Note: the PDK is modified. The flow below ran on ASAP7 with modified .lib files, in which the cells' delays, pin capacitances and power were randomly rescaled. The results are therefore not those of the original ASAP7. The other PDK files (.lef, .gds, wire RC) are unchanged.

`config.mk`:
```
export PLATFORM = asap7
export DESIGN_NAME = dbg_disp_ctrl
export DESIGN_NICKNAME = d
export VERILOG_FILES = /design/src/rtl/dbg_disp_ctrl.sv
export SDC_FILE = /design/constraint.sdc
export NUM_CORES = 1
export LEC_CHECK = 0
export BUFFER_PORTS_ARGS = -buffer_cell BUFx2_ASAP7_75t_R
export CORE_MARGIN = 1.2
export CORE_UTILIZATION = 50
export CORNER = TC
export CTS_CLUSTER_DIAMETER = 5
export DETAILED_ROUTE_END_ITERATION = 6
export GPL_TIMING_DRIVEN = 0
export MAX_ROUTING_LAYER = M5
export PLACE_DENSITY = 0.79
export SYNTH_ARGS = -nofsm -noshare
export SYNTH_HDL_FRONTEND = slang
export SYNTH_SLANG_ARGS = --single-unit
export TC_NLDM_LIB_FILES = /design/modified/asap7sc7p5t_AO_RVT_TT_nldm_211120.lib /design/modified/asap7sc7p5t_INVBUF_RVT_TT_nldm_220122.lib /design/modified/asap7sc7p5t_OA_RVT_TT_nldm_211120.lib /design/modified/asap7sc7p5t_SIMPLE_RVT_TT_nldm_211120.lib /design/modified/asap7sc7p5t_SEQ_RVT_TT_nldm_220123.lib
```
`constraint.sdc`:
```
# times in ps, capacitances in fF
create_clock -name clk -period 930 [get_ports clk]
set_input_delay 93 -clock clk [delete_from_list [all_inputs] [get_ports clk]]
set_output_delay 93 -clock clk [all_outputs]
set_load 2 [all_outputs]
```
`src/rtl/dbg_disp_ctrl.sv`:
```
// Debug display controller: steps a read address through one of NUM_SRC debug
// channels, captures the selected word and scans it as hex on an 8-digit display.
module dbg_disp_ctrl #(
   parameter int NUM_SRC  = 4,
   parameter int SEL_W    = 2,
   parameter int ADDR_W   = 6,
   parameter int DATA_W   = 32,
   parameter int DIV_W    = 32,
   parameter int DIV_FAST = 25,
   parameter int DIV_SLOW = 27,
   parameter int SCAN_BIT = 15
) (
   input  logic                      clk,
   input  logic                      rst,
   input  logic                      slow,
   input  logic                      run,
   input  logic                      step_i,
   input  logic                      hold,
   input  logic [SEL_W-1:0]          src_sel,
   input  logic [NUM_SRC*ADDR_W-1:0] len_i,
   input  logic [NUM_SRC*DATA_W-1:0] rd_data,
   output logic [ADDR_W-1:0]         rd_addr,
   output logic [DATA_W-1:0]         data_q,
   output logic                      wrap_o,
   output logic [7:0]                disp_seg_o,
   output logic [7:0]                disp_an_o
);

   logic [DIV_W-1:0]  div;
   logic              auto_bit, auto_prev, auto_tick;
   logic              sync1, sync2, sync3, man_tick;
   logic              tick;
   logic [SEL_W-1:0]  sel_eff, sel_q;
   logic              sel_chg;
   logic [ADDR_W-1:0] len_sel;
   logic [DATA_W-1:0] data_sel;
   logic [ADDR_W:0]   lim, addr_inc;
   logic              wrap_hit;
   logic [ADDR_W-1:0] addr_nxt;
   logic [2:0]        dig;
   logic [3:0]        nib;
   logic [6:0]        hex_seg;

   // 7-segment hex patterns, active low, segments {g,f,e,d,c,b,a}
   function automatic logic [6:0] hex7(input logic [3:0] v);
      logic [6:0] s;
      case (v)
         4'h0: s = 7'h40;
         4'h1: s = 7'h79;
         4'h2: s = 7'h24;
         4'h3: s = 7'h30;
         4'h4: s = 7'h19;
         4'h5: s = 7'h12;
         4'h6: s = 7'h02;
         4'h7: s = 7'h78;
         4'h8: s = 7'h00;
         4'h9: s = 7'h10;
         4'hA: s = 7'h08;
         4'hB: s = 7'h03;
         4'hC: s = 7'h46;
         4'hD: s = 7'h21;
         4'hE: s = 7'h06;
         default: s = 7'h0E;
      endcase
      return s;
   endfunction

   // ---------------- step sources ----------------
   assign auto_bit  = slow ? div[DIV_SLOW] : div[DIV_FAST];
   assign auto_tick = auto_bit & ~auto_prev;
   assign man_tick  = sync2 & ~sync3;
   assign tick      = run ? auto_tick : man_tick;

   always_ff @(posedge clk or posedge rst) begin
      if (rst) begin
         div       <= '0;
         auto_prev <= 1'b0;
         sync1     <= 1'b0;
         sync2     <= 1'b0;
         sync3     <= 1'b0;
      end else begin
         div       <= div + 1'b1;
         auto_prev <= auto_bit;
         sync1     <= step_i;
         sync2     <= sync1;
         sync3     <= sync2;
      end
   end

   // ---------------- channel select ----------------
   assign sel_eff = (32'(src_sel) < NUM_SRC) ? src_sel : '0;
   assign sel_chg = (sel_eff != sel_q);

   always_comb begin
      len_sel  = '0;
      data_sel = '0;
      for (int k = 0; k < NUM_SRC; k++) begin
         if (sel_eff == SEL_W'(k)) begin
            len_sel  = len_i[k*ADDR_W +: ADDR_W];
            data_sel = rd_data[k*DATA_W +: DATA_W];
         end
      end
   end

   // Length 0 means the full 2**ADDR_W range; the extra bit also catches the
   // natural modulo wrap when rd_addr already sits beyond a shortened length.
   assign lim      = (len_sel == '0) ? {1'b1, {ADDR_W{1'b0}}} : {1'b0, len_sel};
   assign addr_inc = {1'b0, rd_addr} + 1'b1;
   assign wrap_hit = (addr_inc == lim) || addr_inc[ADDR_W];
   assign addr_nxt = wrap_hit ? '0 : addr_inc[ADDR_W-1:0];

   always_ff @(posedge clk or posedge rst) begin
      if (rst) begin
         sel_q   <= '0;
         rd_addr <= '0;
         wrap_o  <= 1'b0;
         data_q  <= '0;
      end else begin
         sel_q  <= sel_eff;
         wrap_o <= 1'b0;
         if (sel_chg) begin
            rd_addr <= '0;
         end else if (tick && !hold) begin
            rd_addr <= addr_nxt;
            wrap_o  <= wrap_hit;
         end
         if (!hold)
            data_q <= data_sel;
      end
   end

   // ---------------- display scan ----------------
   assign dig     = div[SCAN_BIT+2:SCAN_BIT];
   assign nib     = data_q[{dig, 2'b00} +: 4];
   assign hex_seg = hex7(nib);

   always_ff @(posedge clk or posedge rst) begin
      if (rst) begin
         disp_seg_o <= 8'hFF;
         disp_an_o  <= 8'hFF;
      end else begin
         disp_an_o  <= ~(8'd1 << dig);
         // decimal point on the leftmost digit marks a frozen display
         disp_seg_o <= {~(hold && (dig == 3'd7)), hex_seg};
      end
   end

endmodule

```
`asap7_excerpts/config.mk`:
```
# Some lines of asap7/config.mk
# A value set with ?= is a default, which the design's own settings replace.
export DONT_USE_CELLS          = *x1p*_ASAP7* *xp*_ASAP7*
export DONT_USE_CELLS          += SDF* ICG*
export IO_PLACER_H             ?= M4
export IO_PLACER_V             ?= M5
export MIN_ROUTING_LAYER       ?= M2
export MIN_CLK_ROUTING_LAYER   ?= M4
export MAX_ROUTING_LAYER       ?= M7
```
`asap7_excerpts/tech.lef`:
```
# Some lines of asap7/lef/asap7_tech_1x_201209.lef
LAYER M2
  TYPE ROUTING ;
  DIRECTION HORIZONTAL ;
  WIDTH 0.018 ;
  PITCH 0.045 0.036 ;
END M2
LAYER M3
  TYPE ROUTING ;
  DIRECTION VERTICAL ;
  PITCH 0.036 ;
  WIDTH 0.018 ;
END M3
LAYER M4
  TYPE ROUTING ;
  DIRECTION HORIZONTAL ;
  PITCH 0.048 ;
  WIDTH 0.024 ;
END M4
LAYER M5
  TYPE ROUTING ;
  DIRECTION VERTICAL ;
  PITCH 0.048 ;
  WIDTH 0.024 ;
END M5
LAYER M6
  TYPE ROUTING ;
  DIRECTION HORIZONTAL ;
  PITCH 0.064 ;
  WIDTH 0.032 ;
END M6
LAYER M7
  TYPE ROUTING ;
  DIRECTION VERTICAL ;
  PITCH 0.064 ;
  WIDTH 0.032 ;
  TYPE ROUTING ;
  DIRECTION VERTICAL ;
END M7
# Some lines of asap7/lef/asap7sc7p5t_28_R_1x_220121a.lef
SITE asap7sc7p5t
  CLASS CORE ;
  SIZE 0.054 BY 0.270 ;
END asap7sc7p5t
```
`asap7_excerpts/setRC.tcl`:
```
# Some lines of asap7/setRC.tcl
# kohm/um and fF/um, for estimates until the routed wires are extracted.
set_layer_rc -layer M2 -resistance 4.62311E-02 -capacitance 1.84542E-01
set_layer_rc -layer M3 -resistance 3.63251E-02 -capacitance 1.53955E-01
set_layer_rc -layer M4 -resistance 2.03083E-02 -capacitance 1.89434E-01
set_layer_rc -layer M5 -resistance 1.93005E-02 -capacitance 1.71593E-01
set_layer_rc -layer M6 -resistance 1.18619E-02 -capacitance 1.76146E-01
set_layer_rc -layer M7 -resistance 1.25311E-02 -capacitance 1.47030E-01
set_wire_rc -signal -resistance 3.23151E-02 -capacitance 1.73323E-01
set_wire_rc -clock -resistance 5.13971E-02 -capacitance 1.44549E-01
```
`asap7_excerpts/modified/cells.lib`:
```
/* modified .lib (not the original values) */
/* Excerpt of the modified library that the flow read. Cells: for some kinds of gate, the type with
   the most total area after synthesis of the first run. It also covers part of the worst setup path
   after synthesis of the first run. Delay tables are given for some arcs of that path, cut to the
   rows and columns near its slews and loads. Of an arc's conditions, only those that set its delay
   on the path are kept. Further tables are examples, with their first few index points only. All
   files have the units and conditions of the first. Everything else is left out. */
/* /design/modified/asap7sc7p5t_AO_RVT_TT_nldm_211120.lib (modified) */
library (asap7sc7p5t_AO_RVT_TT_nldm_211120) {
  delay_model : table_lookup;
  capacitive_load_unit (1,ff);
  leakage_power_unit : "1pW";
  time_unit : "1ps";
  voltage_unit : "1V";
  input_threshold_pct_fall : 50;
  input_threshold_pct_rise : 50;
  nom_voltage : 0.7;
  output_threshold_pct_fall : 50;
  output_threshold_pct_rise : 50;
  slew_lower_threshold_pct_fall : 10;
  slew_lower_threshold_pct_rise : 10;
  slew_upper_threshold_pct_fall : 90;
  slew_upper_threshold_pct_rise : 90;
  lu_table_template (delay_template_7x7_x1) {
    variable_1 : input_net_transition;
    variable_2 : total_output_net_capacitance;
  }
  power_lut_template (power_template_7x7_x1) {
    variable_1 : input_transition_time;
    variable_2 : total_output_net_capacitance;
  }
  cell (AO21x1_ASAP7_75t_R) {
    area : 0.08748;
    leakage_power () {
      value : 57.0265;
    }
    pin (Y) {
      direction : output;
      function : "(A1 * A2) + (B)";
      max_capacitance : 46.08;
      timing () {
        related_pin : "A1";
        timing_sense : positive_unate;
        timing_type : combinational;
        cell_rise (delay_template_7x7_x1) {
          index_1 ("5, 10, 20");
          index_2 ("0.72, 1.44, 2.88");
          values ( \
            "17.3334, 20.7354, 26.9174", \
            "18.4851, 21.8855, 28.0618", \
            "20.6007, 24.0048, 30.1936" \
          );
        }
      }
      internal_power () {
        related_pin : "B";
        when : "(!A1 * !A2)";
        rise_power (power_template_7x7_x1) {
          index_1 ("5, 10");
          index_2 ("0.72, 1.44, 2.88");
          values ( \
            "0.114211, 0.118792, 0.122543", \
            "0.109511, 0.113833, 0.117721" \
          );
        }
      }
    }
    pin (A1) {
      direction : input;
      capacitance : 0.700592;
    }
    pin (A2) {
      direction : input;
      capacitance : 0.718225;
    }
    pin (B) {
      direction : input;
      capacitance : 0.719129;
    }
  }
}
/* /design/modified/asap7sc7p5t_INVBUF_RVT_TT_nldm_220122.lib (modified) */
library (asap7sc7p5t_INVBUF_RVT_TT_nldm_211120) {
  lu_table_template (delay_template_7x7_x1) {
    variable_1 : input_net_transition;
    variable_2 : total_output_net_capacitance;
  }
  cell (BUFx2_ASAP7_75t_R) {
    area : 0.0729;
    leakage_power () {
      value : 88.6769;
    }
    pin (Y) {
      direction : output;
      function : "A";
      max_capacitance : 92.16;
      timing () {
        related_pin : "A";
        timing_sense : positive_unate;
        timing_type : combinational;
        cell_rise (delay_template_7x7_x1) {
          index_1 ("5, 10");
          index_2 ("1.44, 2.88, 5.76");
          values ( \
            "21.0811, 25.2085, 32.646", \
            "23.294, 27.3347, 34.9085" \
          );
        }
      }
    }
    pin (A) {
      direction : input;
      capacitance : 0.502222;
    }
  }
  cell (INVx1_ASAP7_75t_R) {
    area : 0.04374;
    leakage_power () {
      value : 23.0215;
    }
    pin (Y) {
      direction : output;
      function : "!A";
      max_capacitance : 46.08;
      timing () {
        related_pin : "A";
        timing_sense : negative_unate;
        timing_type : combinational;
        cell_rise (delay_template_7x7_x1) {
          index_1 ("5, 10");
          index_2 ("0.72, 1.44");
          values ( \
            "7.45972, 10.6286", \
            "9.39531, 12.5452" \
          );
        }
      }
    }
    pin (A) {
      direction : input;
      capacitance : 0.712917;
    }
  }
}
/* /design/modified/asap7sc7p5t_OA_RVT_TT_nldm_211120.lib (modified) */
library (asap7sc7p5t_OA_RVT_TT_nldm_211120) {
  lu_table_template (delay_template_7x7_x1) {
    variable_1 : input_net_transition;
    variable_2 : total_output_net_capacitance;
  }
  cell (OA211x2_ASAP7_75t_R) {
    area : 0.11664;
    leakage_power () {
      value : 131.51;
    }
    pin (Y) {
      direction : output;
      function : "(A1 * B * C) + (A2 * B * C)";
      max_capacitance : 92.16;
      timing () {
        related_pin : "A1";
        timing_sense : positive_unate;
        timing_type : combinational;
        cell_rise (delay_template_7x7_x1) {
          index_1 ("5, 10, 20");
          index_2 ("1.44, 2.88");
          values ( \
            "32.301, 37.4416", \
            "34.0311, 39.178", \
            "37.8313, 42.9597" \
          );
        }
      }
    }
    pin (A1) {
      direction : input;
      capacitance : 0.58571;
    }
    pin (A2) {
      direction : input;
      capacitance : 0.62029;
    }
    pin (B) {
      direction : input;
      capacitance : 0.472574;
    }
    pin (C) {
      direction : input;
      capacitance : 0.485345;
    }
  }
}
/* /design/modified/asap7sc7p5t_SIMPLE_RVT_TT_nldm_211120.lib (modified) */
library (asap7sc7p5t_SIMPLE_RVT_TT_nldm_211120) {
  lu_table_template (delay_template_7x7_x1) {
    variable_1 : input_net_transition;
    variable_2 : total_output_net_capacitance;
  }
  power_lut_template (power_template_7x7_x1) {
    variable_1 : input_transition_time;
    variable_2 : total_output_net_capacitance;
  }
  cell (AND2x2_ASAP7_75t_R) {
    area : 0.08748;
    leakage_power () {
      value : 67.4037;
    }
    pin (Y) {
      direction : output;
      function : "(A * B)";
      max_capacitance : 92.16;
      timing () {
        related_pin : "A";
        timing_sense : positive_unate;
        timing_type : combinational;
        cell_rise (delay_template_7x7_x1) {
          index_1 ("5, 10");
          index_2 ("1.44, 2.88");
          values ( \
            "32.7681, 38.8105", \
            "34.8106, 40.8348" \
          );
        }
      }
      internal_power () {
        related_pin : "B";
        rise_power (power_template_7x7_x1) {
          index_1 ("5, 10");
          index_2 ("1.44, 2.88, 5.76");
          values ( \
            "0.208365, 0.217799, 0.227458", \
            "0.204341, 0.21367, 0.223551" \
          );
        }
      }
    }
    pin (A) {
      direction : input;
      capacitance : 0.488159;
    }
    pin (B) {
      direction : input;
      capacitance : 0.531585;
    }
  }
  cell (MAJx2_ASAP7_75t_R) {
    area : 0.13122;
    leakage_power () {
      value : 155.346;
    }
    pin (Y) {
      direction : output;
      function : "(A * B) + (A * C) + (B * C)";
      max_capacitance : 92.16;
      timing () {
        related_pin : "A";
        timing_sense : positive_unate;
        timing_type : combinational;
        cell_rise (delay_template_7x7_x1) {
          index_1 ("5, 10, 20");
          index_2 ("1.44, 2.88");
          values ( \
            "29.0026, 34.1491", \
            "30.9769, 36.1131", \
            "35.306, 40.4222" \
          );
        }
      }
    }
    pin (A) {
      direction : input;
      capacitance : 0.711165;
    }
    pin (B) {
      direction : input;
      capacitance : 1.34197;
    }
    pin (C) {
      direction : input;
      capacitance : 1.14122;
    }
  }
  cell (NAND2x1_ASAP7_75t_R) {
    area : 0.08748;
    leakage_power () {
      value : 80.2872;
    }
    pin (Y) {
      direction : output;
      function : "(!A) + (!B)";
      max_capacitance : 46.08;
      timing () {
        related_pin : "A";
        timing_sense : negative_unate;
        timing_type : combinational;
        cell_rise (delay_template_7x7_x1) {
          index_1 ("5, 10");
          index_2 ("0.72, 1.44");
          values ( \
            "17.3298, 22.28", \
            "20.1945, 25.3072" \
          );
        }
      }
    }
    pin (A) {
      direction : input;
      capacitance : 1.20802;
    }
    pin (B) {
      direction : input;
      capacitance : 1.2082;
    }
  }
  cell (NOR2x1_ASAP7_75t_R) {
    area : 0.08748;
    leakage_power () {
      value : 38.5695;
    }
    pin (Y) {
      direction : output;
      function : "(!A * !B)";
      max_capacitance : 46.08;
      timing () {
        related_pin : "A";
        timing_sense : negative_unate;
        timing_type : combinational;
        cell_rise (delay_template_7x7_x1) {
          index_1 ("5, 10, 20");
          index_2 ("0.72, 1.44");
          values ( \
            "9.02126, 11.7484", \
            "10.4828, 13.2314", \
            "12.8032, 15.8618" \
          );
        }
      }
    }
    pin (A) {
      direction : input;
      capacitance : 1.06144;
    }
    pin (B) {
      direction : input;
      capacitance : 1.07821;
    }
  }
  cell (OR2x2_ASAP7_75t_R) {
    area : 0.08748;
    leakage_power () {
      value : 76.5949;
    }
    pin (Y) {
      direction : output;
      function : "(A) + (B)";
      max_capacitance : 92.16;
    }
    pin (A) {
      direction : input;
      capacitance : 0.628329;
    }
    pin (B) {
      direction : input;
      capacitance : 0.645747;
    }
  }
  cell (OR4x1_ASAP7_75t_R) {
    area : 0.10206;
    pin (Y) {
      direction : output;
      function : "(A) + (B) + (C) + (D)";
      max_capacitance : 46.08;
      timing () {
        related_pin : "D";
        timing_sense : positive_unate;
        timing_type : combinational;
        cell_fall (delay_template_7x7_x1) {
          index_1 ("20, 40, 80");
          index_2 ("1.44, 2.88");
          values ( \
            "74.6041, 85.8853", \
            "80.4186, 91.6427", \
            "89.0098, 100.679" \
          );
        }
      }
    }
    pin (A) {
      direction : input;
      capacitance : 0.739257;
    }
    pin (B) {
      direction : input;
      capacitance : 0.6843;
    }
    pin (C) {
      direction : input;
      capacitance : 0.679243;
    }
    pin (D) {
      direction : input;
      capacitance : 0.703368;
    }
  }
  cell (OR5x1_ASAP7_75t_R) {
    area : 0.11664;
    pin (Y) {
      direction : output;
      function : "(A) + (B) + (C) + (D) + (E)";
      max_capacitance : 46.08;
      timing () {
        related_pin : "A";
        timing_sense : positive_unate;
        timing_type : combinational;
        cell_fall (delay_template_7x7_x1) {
          index_1 ("40, 80, 160");
          index_2 ("2.88, 5.76");
          values ( \
            "96.9117, 117.501", \
            "113.047, 133.673", \
            "135.864, 156.56" \
          );
        }
      }
    }
    pin (A) {
      direction : input;
      capacitance : 0.64066;
    }
    pin (B) {
      direction : input;
      capacitance : 0.582387;
    }
    pin (C) {
      direction : input;
      capacitance : 0.580327;
    }
    pin (D) {
      direction : input;
      capacitance : 0.581109;
    }
    pin (E) {
      direction : input;
      capacitance : 0.627371;
    }
  }
  cell (TIEHIx1_ASAP7_75t_R) {
    area : 0.04374;
    leakage_power () {
      value : 0.640088;
    }
    pin (H) {
      direction : output;
      function : "1";
    }
  }
  cell (XOR2x2_ASAP7_75t_R) {
    area : 0.16038;
    leakage_power () {
      value : 162.721;
    }
    pin (Y) {
      direction : output;
      function : "(A * !B) + (!A * B)";
      max_capacitance : 92.16;
      timing () {
        related_pin : "B";
        timing_sense : negative_unate;
        timing_type : combinational;
        when : "A";
        cell_rise (delay_template_7x7_x1) {
          index_1 ("20, 40");
          index_2 ("1.44, 2.88, 5.76");
          values ( \
            "52.4578, 57.726, 66.7738", \
            "60.6258, 65.9855, 75.0275" \
          );
        }
      }
    }
    pin (A) {
      direction : input;
      capacitance : 0.828753;
    }
    pin (B) {
      direction : input;
      capacitance : 0.874828;
    }
  }
}
/* /design/modified/asap7sc7p5t_SEQ_RVT_TT_nldm_220123.lib (modified) */
library (asap7sc7p5t_SEQ_RVT_TT_nldm_220123) {
  lu_table_template (delay_template_7x7) {
    variable_1 : input_net_transition;
    variable_2 : total_output_net_capacitance;
  }
  power_lut_template (passive_power_template_7x1) {
    variable_1 : input_transition_time;
  }
  cell (DFFASRHQNx1_ASAP7_75t_R) {
    area : 0.37908;
    leakage_power () {
      value : 233.73;
    }
    pin (QN) {
      direction : output;
      function : "IQN";
      max_capacitance : 46.08;
      timing () {
        related_pin : "CLK";
        timing_sense : non_unate;
        timing_type : rising_edge;
        cell_fall (delay_template_7x7) {
          index_1 ("5, 10");
          index_2 ("2.88, 5.76");
          values ( \
            "70.5769, 84.6776", \
            "72.3927, 86.4932" \
          );
        }
      }
    }
    pin (CLK) {
      direction : input;
      capacitance : 0.425867;
      internal_power () {
        when : "(!D * !RESETN * !SETN * !QN)";
        rise_power (passive_power_template_7x1) {
          index_1 ("5, 10, 20");
          values ( \
            "0.432563, 0.427855, 0.419949" \
          );
        }
      }
    }
    pin (D) {
      direction : input;
      capacitance : 0.516745;
    }
    pin (RESETN) {
      direction : input;
      capacitance : 0.680607;
    }
    pin (SETN) {
      direction : input;
      capacitance : 0.993094;
    }
    ff (IQN,IQNN) {
      clear : "!SETN";
      clocked_on : "CLK";
      next_state : "!D";
      preset : "!RESETN";
    }
  }
}
```
(results with the modified .lib)
* Cells and area after synthesis of the first run, for the excerpt's cell types *
instances and area
  library cell      count  total area (um^2)
  DFFASRHQNx1       89     33.738
  AO21x1            103    9.010
  AND2x2            84     7.348
  OA211x2           42     4.899
  INVx1             81     3.543
  BUFx2             38     2.770
  OR2x2             31     2.712
  XOR2x2            16     2.566
  NAND2x1           27     2.362
  NOR2x1            12     1.050
  OR4x1             4      0.408
  OR5x1             3      0.350
  MAJx2             1      0.131
  TIEHIx1           1      0.044
  other types (20)  98     12.364
  total             630    83.296

* Cell delays on the worst setup path before layout of the first run *
Ideal clock, no wire load.

start of the path
  kind = reg2reg
  launch clock arrival = 0.0 ps

arcs
  library cell  pins       transitions   slew at the input (ps)  fanout  output load (fF)  cell delay (ps)  arrival at the output (ps)
  DFFASRHQNx1   CLK -> QN  rise -> fall  0.0                     5       4.03              74.4             74.4
  OR5x1         A -> Y     fall -> fall  47.7                    4       3.28              102.9            177.3
  OR5x2         D -> Y     fall -> fall  58.7                    6       4.71              128.1            305.3
  OR3x1         B -> Y     fall -> fall  55.6                    4       3.21              83.8             389.2
  OR3x2         C -> Y     fall -> fall  49.5                    5       3.88              85.5             474.7
  OR4x1         D -> Y     fall -> fall  39.8                    3       2.58              89.3             564.0
  OR3x1         C -> Y     fall -> fall  46.4                    2       1.34              66.4             630.4
  XOR2x2        B -> Y     fall -> rise  28.7                    1       0.52              52.6             683.0

end of the path
  data arrival time = 683.0 ps
  required time = 907.4 ps
  slack = 224.4 ps

(results with the modified .lib)
==> impl_metrics.csv, run 1 <==
group,metric,value,unit
routing,drt_iter0_drc,121,
logic_synthesis,synth_comb_area_leader,"compound AO/OA/AOI/OAI gates",
final_layout,area_growth,29.8,%
die,io_pins,215,
worst_hold_path,hp-start,"step_i",
clock_network,cts_hold_buf,0,
clock_network,clk_pin_slew_worst_paths,32,ps
routing,viasPerCell,6.50,
place,gp_congestion,0.619,
final_layout,final_design_area_no_fill,108,um2
logic_synthesis,ys_seq_area_frac,0.405,
job,maxCapViolCount,0,
timing,worst_slew_pin_slew,91.4,ps
die,dieWidth,15.3,um
timing,final.setup_skew,4.66,ps
grt,track_usage,0.144,
die,rows,47,
worst_hold_path,min_path_type,"primary input to register",
status,status,"finished clean",
place,dp_cells,1028,
logic_synthesis,synth_fa_ha_area_frac,0.00158,
place,dp_hpwl,1.78,mm
die,initial_core_util,0.511,
logic_synthesis,synth_cell_types,34,
die,dieHeight,15.3,um
timing,maxSlewViolCount,0,
routing,vias,6781,
routing,drcViolationCount,0,
timing,setup_violations,0,
timing,hold_ws,11.1,ps
setup_path,r2r-start,"div[0]",
setup_path,reg2reg_to,"div[27]",
timing,tns,0,ps
final_layout,mostFrequentLayoutCells,"BUFx2 (253), AO21x1 (103), DFFASRHQNx1 (89), TIEHIx1 (89), AND2x2 (84)",
die,core,163,um2
grt,m2_usage,0.225,
grt,grt_pass1_wl,3.24,mm
clock_network,tritoncts,"built",
timing,fmax,1340,MHz
grt,m3_usage,0.216,
clock_network,cts_buffers,9,
setup_path,r2r_slack,182,ps
clock_network,cts_setup_buffers,0,
logic_synthesis,synth_warnings,2,
setup_path,cp_max_fo,6,
final_layout,drive_above_1_share,0.509,
routing,drtAntennaViolNets,0,
logic_synthesis,synth-simple-area-share,0.213,
die,die_area,234,um2
power,ir_worst_vdd,1.31,mV
routing,routed_wl,2.10,mm
grt,grt_overflow_total,0,
clock_network,cts_max_level,3,
power,cellLeakagePower,52.1,nW
logic_synthesis,synth_area,83.3,um2
grt,grt_max_degree,42,
logic_synthesis,synth-seq-cells,89,
setup_path,worstSetupStartpointType,"register",
logic_synthesis,syn_inst,630,
grt,gr-usage-m4,0.0533,
place,dpl_worst_slack,188,ps
timing,rsz0062_at_grt,"no",
timing,setup_ws,182,ps
setup_path,crit_path_end_kind,"register",
logic_synthesis,syn_area_per_cell,0.132,um2
place,numPortBuffers,214,
routing,first_pass_iters,4,
setup_path,cp.arrival,812,ps
clock_network,cts_sinks,89,
logic_synthesis,synth_xor_area_frac,0.0520,
place,placed_cell_area,106,um2
setup_path,required,994,ps
routing,wl_per_cell,2.01,um
setup_path,crit_type,"register to register",
setup_path,rr_worst_depth,7,
timing,slew_headroom,0.715,
timing,fin_crit,748,ps
worst_hold_path,hold_end,"sync1",
worst_hold_path,holdPathStages,1,
logic_synthesis,synth_compound_area_frac,0.252,
grt,grt_pass1_vias,6470,
clock_network,clk_path_buf_depth,2,
timing,hold_violations,0,
clock_network,cts.repair.resized,0,
clock_network,ctsRootBufferMaster,"BUFx4",
final_layout,num_antenna_cells,0,
final_layout,num-nets-final,1105,
final_layout,final_common_cell,"BUFx2",
timing,period_share,0.804,
grt,grt_most_used_layer,"M2",
clock_network,clock_latency,81,ps
power,p_per_area,3160,nW/um2
final_layout,final_cells,1044,
==> critical path: stages (launching register included) <==
cell and delay [ps]:
DFFASRHQNx1 87, OR5x1 107, OR5x2 133, OR3x1 88, OR3x2 90, OR4x1 95
OR3x1 72, XOR2x2 55
==> cell families after synthesis <==
family	count (synthesis)
flops	89
fa+ha+maj	1
xor+xnor	27
buf+inv	119
compound gates	196
simple gates	197
other cells	1
==> metal layers <==
| layer | share of wire | wire length, um |
|---|---|---|
| M6 | 0 | 0 |
| M7 | 0 | 0 |
| M2 | 0.34 | 708 |
| M4 | 0.12 | 261 |
| M5 | 0.070 | 147 |
| M3 | 0.47 | 977 |
==> final cells by class <==
class | instances | area (um2)
buffer | 38 | 2.77
timing repair buffer | 216 | 16.4
inverter | 81 | 3.57
tie | 89 | 3.89
clock buffer | 12 | 1.63
tap | 94 | 2.74
clock inverter | 4 | 0.233
multi-input combinational | 421 | 43.2
fill | 951 | 55.0
sequential | 89 | 33.7
==> cell usage after synthesis, drive strengths merged <==
cell type  count  share of area
XNOR2         11          0.021
MAJ            1         0.0016
AND5           1         0.0014
OR4            4         0.0049
TIEHI          1        0.00053
OA33           1         0.0018
OA222          6          0.013
AO32           6         0.0084
AO211          1         0.0028
OR2           31          0.033
AND4           1         0.0012
AND2          84          0.088
XOR2          16          0.031
BUF           38          0.033
NAND2         27          0.028
NOR2          12          0.013
AO22           2         0.0032
OA21           8         0.0098
AOI21          2         0.0028
INV           81          0.043
OA211         42          0.059
OR3           21          0.022
AOI211         1         0.0021
OA31           2         0.0053
AO222          7          0.015
OA22           1         0.0018
NOR3           4         0.0077
AND3           8         0.0084
AO21         103           0.11
OAI21         14          0.020
DFFASRHQN     89           0.41
OR5            4         0.0058
==> sequential cells by signal (all words and copies together), names as in the netlist <==
name / cells
data_q: 32
disp_seg_o: 8
div: 28
sel_q: 2
wrap_o: 1
sync2: 1
disp_an_o: 8
sync3: 1
auto_prev: 1
sync1: 1
rd_addr: 6
==> power by group <==
group	switching, mW	total [mW]	leakage [nW]	internal [mW]
clock network	0.0361	0.0935	1.50	0.0573
registers	0.00368	0.146	11.9	0.143
logic	0.0417	0.102	38.7	0.0600
total	0.0815	0.341	52.1	0.260
==> through the flow <==
stage	power (mW)	util
finish	0.341	0.663
global route	0.351	0.663
CTS	0.342	0.663
detailed placement	0.252	0.652
global placement	0.250	0.647
floorplan	0.214	-
==> worst max-delay path by stage <==
stage / startpoint / endpoint / slack [ps] / depth (start not counted)
6_report: div[0] / div[27] / 182 / 7
3_3_place_gp: div[0] / div[27] / 197 / 7
3_5_place_dp: div[0] / div[27] / 188 / 7
4_1_cts: div[0] / div[27] / 182 / 7
2_1_floorplan: div[0] / div[27] / 224 / 7
5_1_grt: div[0] / div[27] / 167 / 7
(Power assumes the default switching activity.)
==> run 2, diff against run 1 <==
--- a/config.mk
+++ b/config.mk
@@ -5,9 +5,10 @@
 export SDC_FILE = /design/constraint.sdc
 export NUM_CORES = 1
 export LEC_CHECK = 0
+export ABC_AREA = 1
 export BUFFER_PORTS_ARGS = -buffer_cell BUFx2_ASAP7_75t_R
 export CORE_MARGIN = 1.2
-export CORE_UTILIZATION = 50
+export CORE_UTILIZATION = 48
 export CORNER = TC
 export CTS_CLUSTER_DIAMETER = 5
 export DETAILED_ROUTE_END_ITERATION = 6
==> constraint.sdc (replaced) <==
# times in ps, capacitances in fF
create_clock -name clk -period 615 [get_ports clk]
set_input_delay 61.5 -clock clk [delete_from_list [all_inputs] [get_ports clk]]
set_output_delay 61.5 -clock clk [all_outputs]
set_load 2 [all_outputs]
(results with the modified .lib)
==> run 2 against run 1 <==
Routed wire length increased by 4.9%. Highest routed layer unchanged. Critical path type unchanged. Worst setup slack improved by 8.8 ps. Clock power increased by 37%. Flip-flop and latch count unchanged. Final cell count increased by 2.9%.
==> impl_metrics.csv, run 2 <==
group,metric,value,unit
final_layout,utilization,0.635,
logic_synthesis,synth_cell_types,38,
clock_network,clk_path_buf_depth,2,
routing,first_pass_iters,4,
die,initial_core_util,0.493,
timing,period_share,0.689,
setup_path,slowest_stage,"DFFASRHQNx1",
grt,track_usage,0.140,
timing,rsz0062_at_grt,"no",
logic_synthesis,async_reset_ff_frac,1.00,
clock_network,tritoncts,"built",
job,maxCapViolCount,0,
routing,wl_m2,747,um
routing,drcViolationCount,0,
power,p_switching,0.140,mW
logic_synthesis,syn_area_per_cell,0.136,um2
routing,route.m4.wl,314,um
power,netSwitchingFraction,0.277,
timing,worst_slew_pin_slew,105,ps
logic_synthesis,synth_top_cells_by_count,"INVx1 (122), DFFASRHQNx1 (89), NOR2x1 (86)",
logic_synthesis,yosysTopAreaCellShare,0.383,
logic_synthesis,synth-seq-cells,89,
routing,m3_length,1.01,mm
clock_network,clk_pin_slew_worst_paths,35,ps
setup_path,cp_max_fo,9,
timing,hold_ws,7.10,ps
final_layout,fill_cells,984,
final_layout,largest_reg_flops,32,
clock_network,cts_max_level,3,
routing,wl_per_cell,2.05,um
clock_network,clock_latency,82,ps
power,power.share.clock,0.254,
routing,viasPerCell,6.42,
final_layout,mostFrequentLayoutCells,"BUFx2 (238), INVx1 (121), DFFASRHQNx1 (89), TIEHIx1 (89), NOR2x1 (86)",
grt,grt_pass1_vias,6684,
final_layout,drive_above_1_share,0.408,
grt,grt_max_degree,41,
routing,routed_wl,2.20,mm
place,gp_congestion,0.614,
die,rows,49,
clock_network,cts_sinks,89,
power,ir_worst_vdd,1.56,mV
timing,setup_violations,0,
grt,grt_pass1_wl,3.39,mm
logic_synthesis,syn_inst,650,
clock_network,cts_buffers,9,
place,numPortBuffers,214,
routing,drtAntennaViolNets,0,
power,comb_power_share,0.303,
final_layout,reg_top3,"data_q: 32 flops, div: 28 flops",
timing,maxSlewViolCount,0,
clock_network,cts_setup_buffers,0,
logic_synthesis,synth_top_flop_cell,"DFFASRHQNx1",
clock_network,ctsRootBufferMaster,"BUFx4",
timing,fin_crit,424,ps
die,io_pins,215,
final_layout,largest-register,"data_q",
setup_path,cp.arrival,487,ps
die,dieWidth,15.9,um
final_layout,final_cells,1074,
power,cellLeakagePower,50.5,nW
timing,slew_headroom,0.672,
setup_path,required,678,ps
logic_synthesis,yosysTopAreaCell,"DFFASRHQNx1",
timing,final.setup_skew,6.40,ps
setup_path,crit_type,"register to register",
setup_path,max_stage_delay,97,ps
die,core,179,um2
power,power.internal,0.366,mW
setup_path,crit_path_end_kind,"register",
logic_synthesis,ys_seq_area_frac,0.383,
setup_path,crit_path_cell_trace,"INVx2, NOR2x1, AOI22x1, AND2x2, AOI21x1, AND2x2, INVx1, OA21x2",
routing,vias,6895,
logic_synthesis,synth_warnings,2,
final_layout,num_antenna_cells,0,
die,dieHeight,15.9,um
place,dp_cells,1052,
final_layout,area_growth,28.7,%
setup_path,path_common_cell,"AND2x2",
timing,tns,0,ps
status,status,"finished clean",
power,p_seq_frac,0.444,
logic_synthesis,yosysMostFrequentCell,"INVx1",
timing,fmax,2360,MHz
logic_synthesis,ys_top_cells_by_area,"DFFASRHQNx1 (38%), NOR2x1 (8.5%), INVx1 (6.1%), AO22x1 (4.8%), NOR3x1 (4.2%)",
timing,hold_violations,0,
setup_path,worstSetupStartpointType,"register",
routing,drt_iter0_drc,124,
power,p_per_area,4470,nW/um2
logic_synthesis,synth_area,88.1,um2
die,die_area,254,um2
worst_hold_path,min_path_type,"primary input to register",
final_layout,final_common_cell,"BUFx2",
final_layout,num-nets-final,1131,
grt,grt_overflow_total,0,
place,dp_hpwl,1.84,mm
==> run 2: changes by cell type in the layout (fill, tap and decap cells not counted), moves of 18 or more <==
cell	before	now
AND2x2	84	32
AO21x1	103	42
AO22x1	2	32
AOI21x1	2	28
AOI22x1	0	20
INVx1	80	121
NAND2x1	27	6
NOR2x1	12	86
NOR3x1	4	23
OA211x2	42	6
OA21x2	8	27
OA22x2	1	19
OR2x2	31	0
==> run 2: worst max-delay path: cells and delay by family (launching register included) <==
kind	cells	cell delay (ps)
AO/OA/AOI/OAI	3	95
buffers and inverters	2	52
AND/OR/NAND/NOR	3	156
flip-flops	1	97
==> run 2: through the flow <==
| stage | total power [mW] | instance area (um2) | setup slack [ps] |
|---|---|---|---|
| finish | 0.506 | 113 | 191 |
| global route | 0.520 | 113 | 178 |
| CTS | 0.507 | 113 | 194 |
| detailed placement | 0.384 | 111 | 202 |
| global placement | 0.381 | 110 | 71.5 |
| floorplan | 0.324 | 92.0 | 186 |
==> run 2: worst paths after layout <==
kind | from | endpoint | slack, ps | cells past startpoint
max | div[15] | disp_seg_o[2] | 191 | 8
min | rd_data[33] | data_q[1] | 7 | 3
max reg2reg | div[15] | disp_seg_o[2] | 191 | 8
min reg2reg | sync1 | sync2 | 50 | 1
max in group asynchronous | rst | div[8] | 479 | 5
min in group asynchronous | rst | div[27] | 8 | 3
==> run 2: logic make-up (layout without fill, tap and decap cells) <==
group	count (synthesis)	in the layout	synth area share
flops	89	89	0.383
buf+inv	165	403	0.0995
other cells	1	89	0.000496
compound gates	204	204	0.279
simple gates	167	167	0.194
xor+xnor	24	24	0.0440
==> run 2: power by group through the flow <==
stage / combinational, mW / clock, mW / sequential (mW)
floorplan: 0.0921 / 0 / 0.231
global placement: 0.149 / 0 / 0.232
detailed placement: 0.152 / 0 / 0.232
CTS: 0.153 / 0.129 / 0.225
global route: 0.160 / 0.134 / 0.225
finish: 0.153 / 0.128 / 0.225
==> run 2: area by class of cell <==
type,count,area [um2],area share
Buffer,26,2.33,0.0206
Clock buffer,10,1.24,0.0109
Clock inverter,6,0.481,0.00424
Inverter,139,6.46,0.0570
Multi-Input combinational cell,395,45.6,0.402
Sequential cell,89,33.7,0.298
Tap cell,98,2.86,0.0252
Tie cell,89,3.89,0.0343
Timing Repair Buffer,222,16.8,0.148
==> run 2: timing repair <==
item                       CTS  global route
hold buffers                 5             1
hold endpoints to repair    15             1
setup endpoints to repair    0             0
resized for setup            0             0
==> run 2: per-layer routing <==
| layer | GRT usage | share of wire |
|---|---|---|
| M7 | - | 0 |
| M6 | - | 0 |
| M4 | 0.0467 | 0.14 |
| M3 | 0.208 | 0.46 |
| M2 | 0.231 | 0.34 |
| M5 | 0.0437 | 0.058 |
==> run 3, diff against run 2 <==
--- a/config.mk
+++ b/config.mk
@@ -5,10 +5,10 @@
 export SDC_FILE = /design/constraint.sdc
 export NUM_CORES = 1
 export LEC_CHECK = 0
-export ABC_AREA = 1
+export ABC_AREA = 0
 export BUFFER_PORTS_ARGS = -buffer_cell BUFx2_ASAP7_75t_R
 export CORE_MARGIN = 1.2
-export CORE_UTILIZATION = 48
+export CORE_UTILIZATION = 50
 export CORNER = TC
 export CTS_CLUSTER_DIAMETER = 5
 export DETAILED_ROUTE_END_ITERATION = 6
==> constraint.sdc (replaced) <==
# times in ps, capacitances in fF
create_clock -name clk -period 440 [get_ports clk]
set_input_delay 44 -clock clk [delete_from_list [all_inputs] [get_ports clk]]
set_output_delay 44 -clock clk [all_outputs]
set_load 2 [all_outputs]
(results with the modified .lib)
==> run 3 against run 2 <==
The flow now finishes with violations (setup timing). Final cell count increased by 1.8%. Total power increased by 37%. Non-clock buffer count increased by 56. First-iteration DRC count decreased by 1.6%. Largest cell class unchanged.
==> impl_metrics.csv, run 3 (synthesis gave the netlist of run 1 again) <==
group,metric,value,unit
die,die_area,234,um2
die,rows,47,
die,io_pins,215,
status,status,"complete, but fails checks",
power,power.internal,0.522,mW
final_layout,final_common_cell,"BUFx2",
timing,final.setup_skew,4.91,ps
routing,drcViolationCount,0,
worst_hold_path,min_path_type,"primary input to register",
final_layout,largest-register,"data_q",
clock_network,cts_max_level,3,
final_layout,fill_cells,898,
setup_path,path_common_cell,"OR3x1",
routing,viasPerCell,6.45,
timing,fmax,1560,MHz
routing,first_pass_iters,4,
clock_network,ctsRootBufferMaster,"BUFx4",
timing,rsz0062_at_grt,"yes",
grt,grt_pass1_wl,3.26,mm
final_layout,reg_top3,"data_q: 32 flops, div: 28 flops",
setup_path,crit_path_end_kind,"register",
power,comb_power_share,0.325,
final_layout,num-nets-final,1155,
grt,grt_overflow_total,0,
clock_network,clock_latency,82,ps
final_layout,num_antenna_cells,0,
clock_network,clk_path_buf_depth,2,
place,dp_hpwl,1.73,mm
die,dieHeight,15.3,um
final_layout,utilization,0.690,
grt,grt_pass1_vias,6569,
final_layout,mostFrequentLayoutCells,"BUFx2 (270), AO21x1 (102), DFFASRHQNx1 (89), TIEHIx1 (89), AND2x2 (81)",
timing,setup_ws,-201,ps
routing,wl_per_cell,1.96,um
grt,grt_max_degree,47,
final_layout,multi_input_area,43.4,um2
status,violations,"setup timing",
timing,slew_headroom,0.720,
timing,maxSlewViolCount,0,
die,core,163,um2
die,initial_core_util,0.511,
final_layout,largest_reg_flops,32,
final_layout,area_growth,35.1,%
setup_path,required,503,ps
setup_path,slowest_stage,"OR5x2",
power,p_switching,0.171,mW
place,numPortBuffers,214,
setup_path,max_stage_delay,105,ps
power,cellLeakagePower,57.6,nW
die,dieWidth,15.3,um
clock_network,cts_sinks,89,
setup_path,critPathTopFamily,"simple AND/OR/NAND/NOR gates",
final_layout,drive_above_1_share,0.537,
timing,tns,-1357,ps
power,netSwitchingFraction,0.246,
setup_path,crit_path_cell_trace,"OR5x1, OR5x2, OR3x1, OR3x2, OR4x1, OR3x1, XOR2x2",
timing,period_share,1.46,
timing,fin_crit,641,ps
timing,setup_violations,16,
power,ir_worst_vdd,2.16,mV
power,power,0.693,mW
grt,track_usage,0.144,
power,power.share.clock,0.229,
place,gp_congestion,0.657,
clock_network,cts_buffers,9,
timing,worst_slew_pin_slew,89.7,ps
power,p_seq_frac,0.446,
final_layout,final_design_area_no_fill,113,um2
job,maxCapViolCount,0,
setup_path,crit_buf_inv,0,
timing,hold_violations,0,
clock_network,clk_pin_slew_worst_paths,28,ps
setup_path,crit_type,"register to register",
setup_path,cp_max_fo,4,
routing,routed_wl,2.14,mm
power,p_per_area,6160,nW/um2
routing,vias,7052,
setup_path,worstSetupStartpointType,"register",
final_layout,final-seq-area,33.7,um2
routing,drt_iter0_drc,122,
routing,drtAntennaViolNets,0,
place,placed_cell_area,107,um2
clock_network,tritoncts,"built",
setup_path,cp.arrival,704,ps
-- run 3: changes by cell type in the layout (fill, tap and decap cells not counted), sizes merged, moves of 19 or more --
cell / delta
AOI21: -26
AO22: -30
NAND2: +20
BUF: +58
OR2: +31
NOR2: -81
AND2: +51
OA21: -19
AOI22: -20
OA211: +36
AO21: +61
INV: -61
NOR3: -20
-- run 3: area by class of cell --
class                   instances  area share
inverters                      81      0.0320
plain buffers                  35      0.0246
flip-flops and latches         89       0.300
repair buffers                269       0.187
well taps                      94      0.0243
multi-input cells             421       0.385
tie cells                      89      0.0346
clock inverters                 3     0.00181
clock buffers                  12      0.0110
-- run 3: path summary, 6_finish.rpt --
check	from	to	slack, ps	depth (start not counted)
worst max-delay path	div[0]	div[27]	-201	7
worst min-delay path	rd_data[116]	data_q[20]	5	3
worst max register to register	div[0]	div[27]	-201	7
worst min register to register	sync1	sync2	48	1
max in group asynchronous	rst	disp_seg_o[5]	337	5
min in group asynchronous	rst	div[3]	6	4
-- run 3: power groups by stage --
stage               combinational, mW  sequential (mW)  clock [mW]
global placement                0.211            0.319           0
finish                          0.225            0.309       0.159
global route                    0.234            0.310       0.167
floorplan                       0.135            0.318           0
detailed placement              0.216            0.319           0
CTS                             0.223            0.309       0.160
-- run 3: through the flow --
stage | instances | setup WS, ps | hold slack (ps)
2_1_floorplan | 718 | -265 | 33.1
3_3_place_gp | 1026 | -292 | 50.2
3_5_place_dp | 1028 | -297 | 50.5
4_1_cts | 1077 | -211 | 0.217
5_1_grt | 1093 | -211 | 0.358
6_report | 1093 | -201 | 5.23
-- run 3: what timing repair did --
item | CTS | global route
endpoints found under the setup margin | 29 | 28
hold buffers | 14 | 10
gates resized for setup | 7 | 11
setup buffers | 20 | 10
endpoints found under the hold margin | 33 | 10
pin swaps | 17 | 21
-- run 3: per-layer routing --
| layer | track usage | wire (um) | vias up |
|---|---|---|---|
| M6 | - | 0 | 0 |
| M3 | 0.212 | 984 | 480 |
| M5 | 0.0560 | 159 | 0 |
| M1 | - | - | 2771 |
| M7 | - | 0 | - |
| M4 | 0.0516 | 261 | 131 |
| M2 | 0.228 | 733 | 3670 |
-- run 3: tightest hold or removal path, stage by stage --
cell and delay, ps:
BUFx2 19, AO21x1 22, AO21x1 20
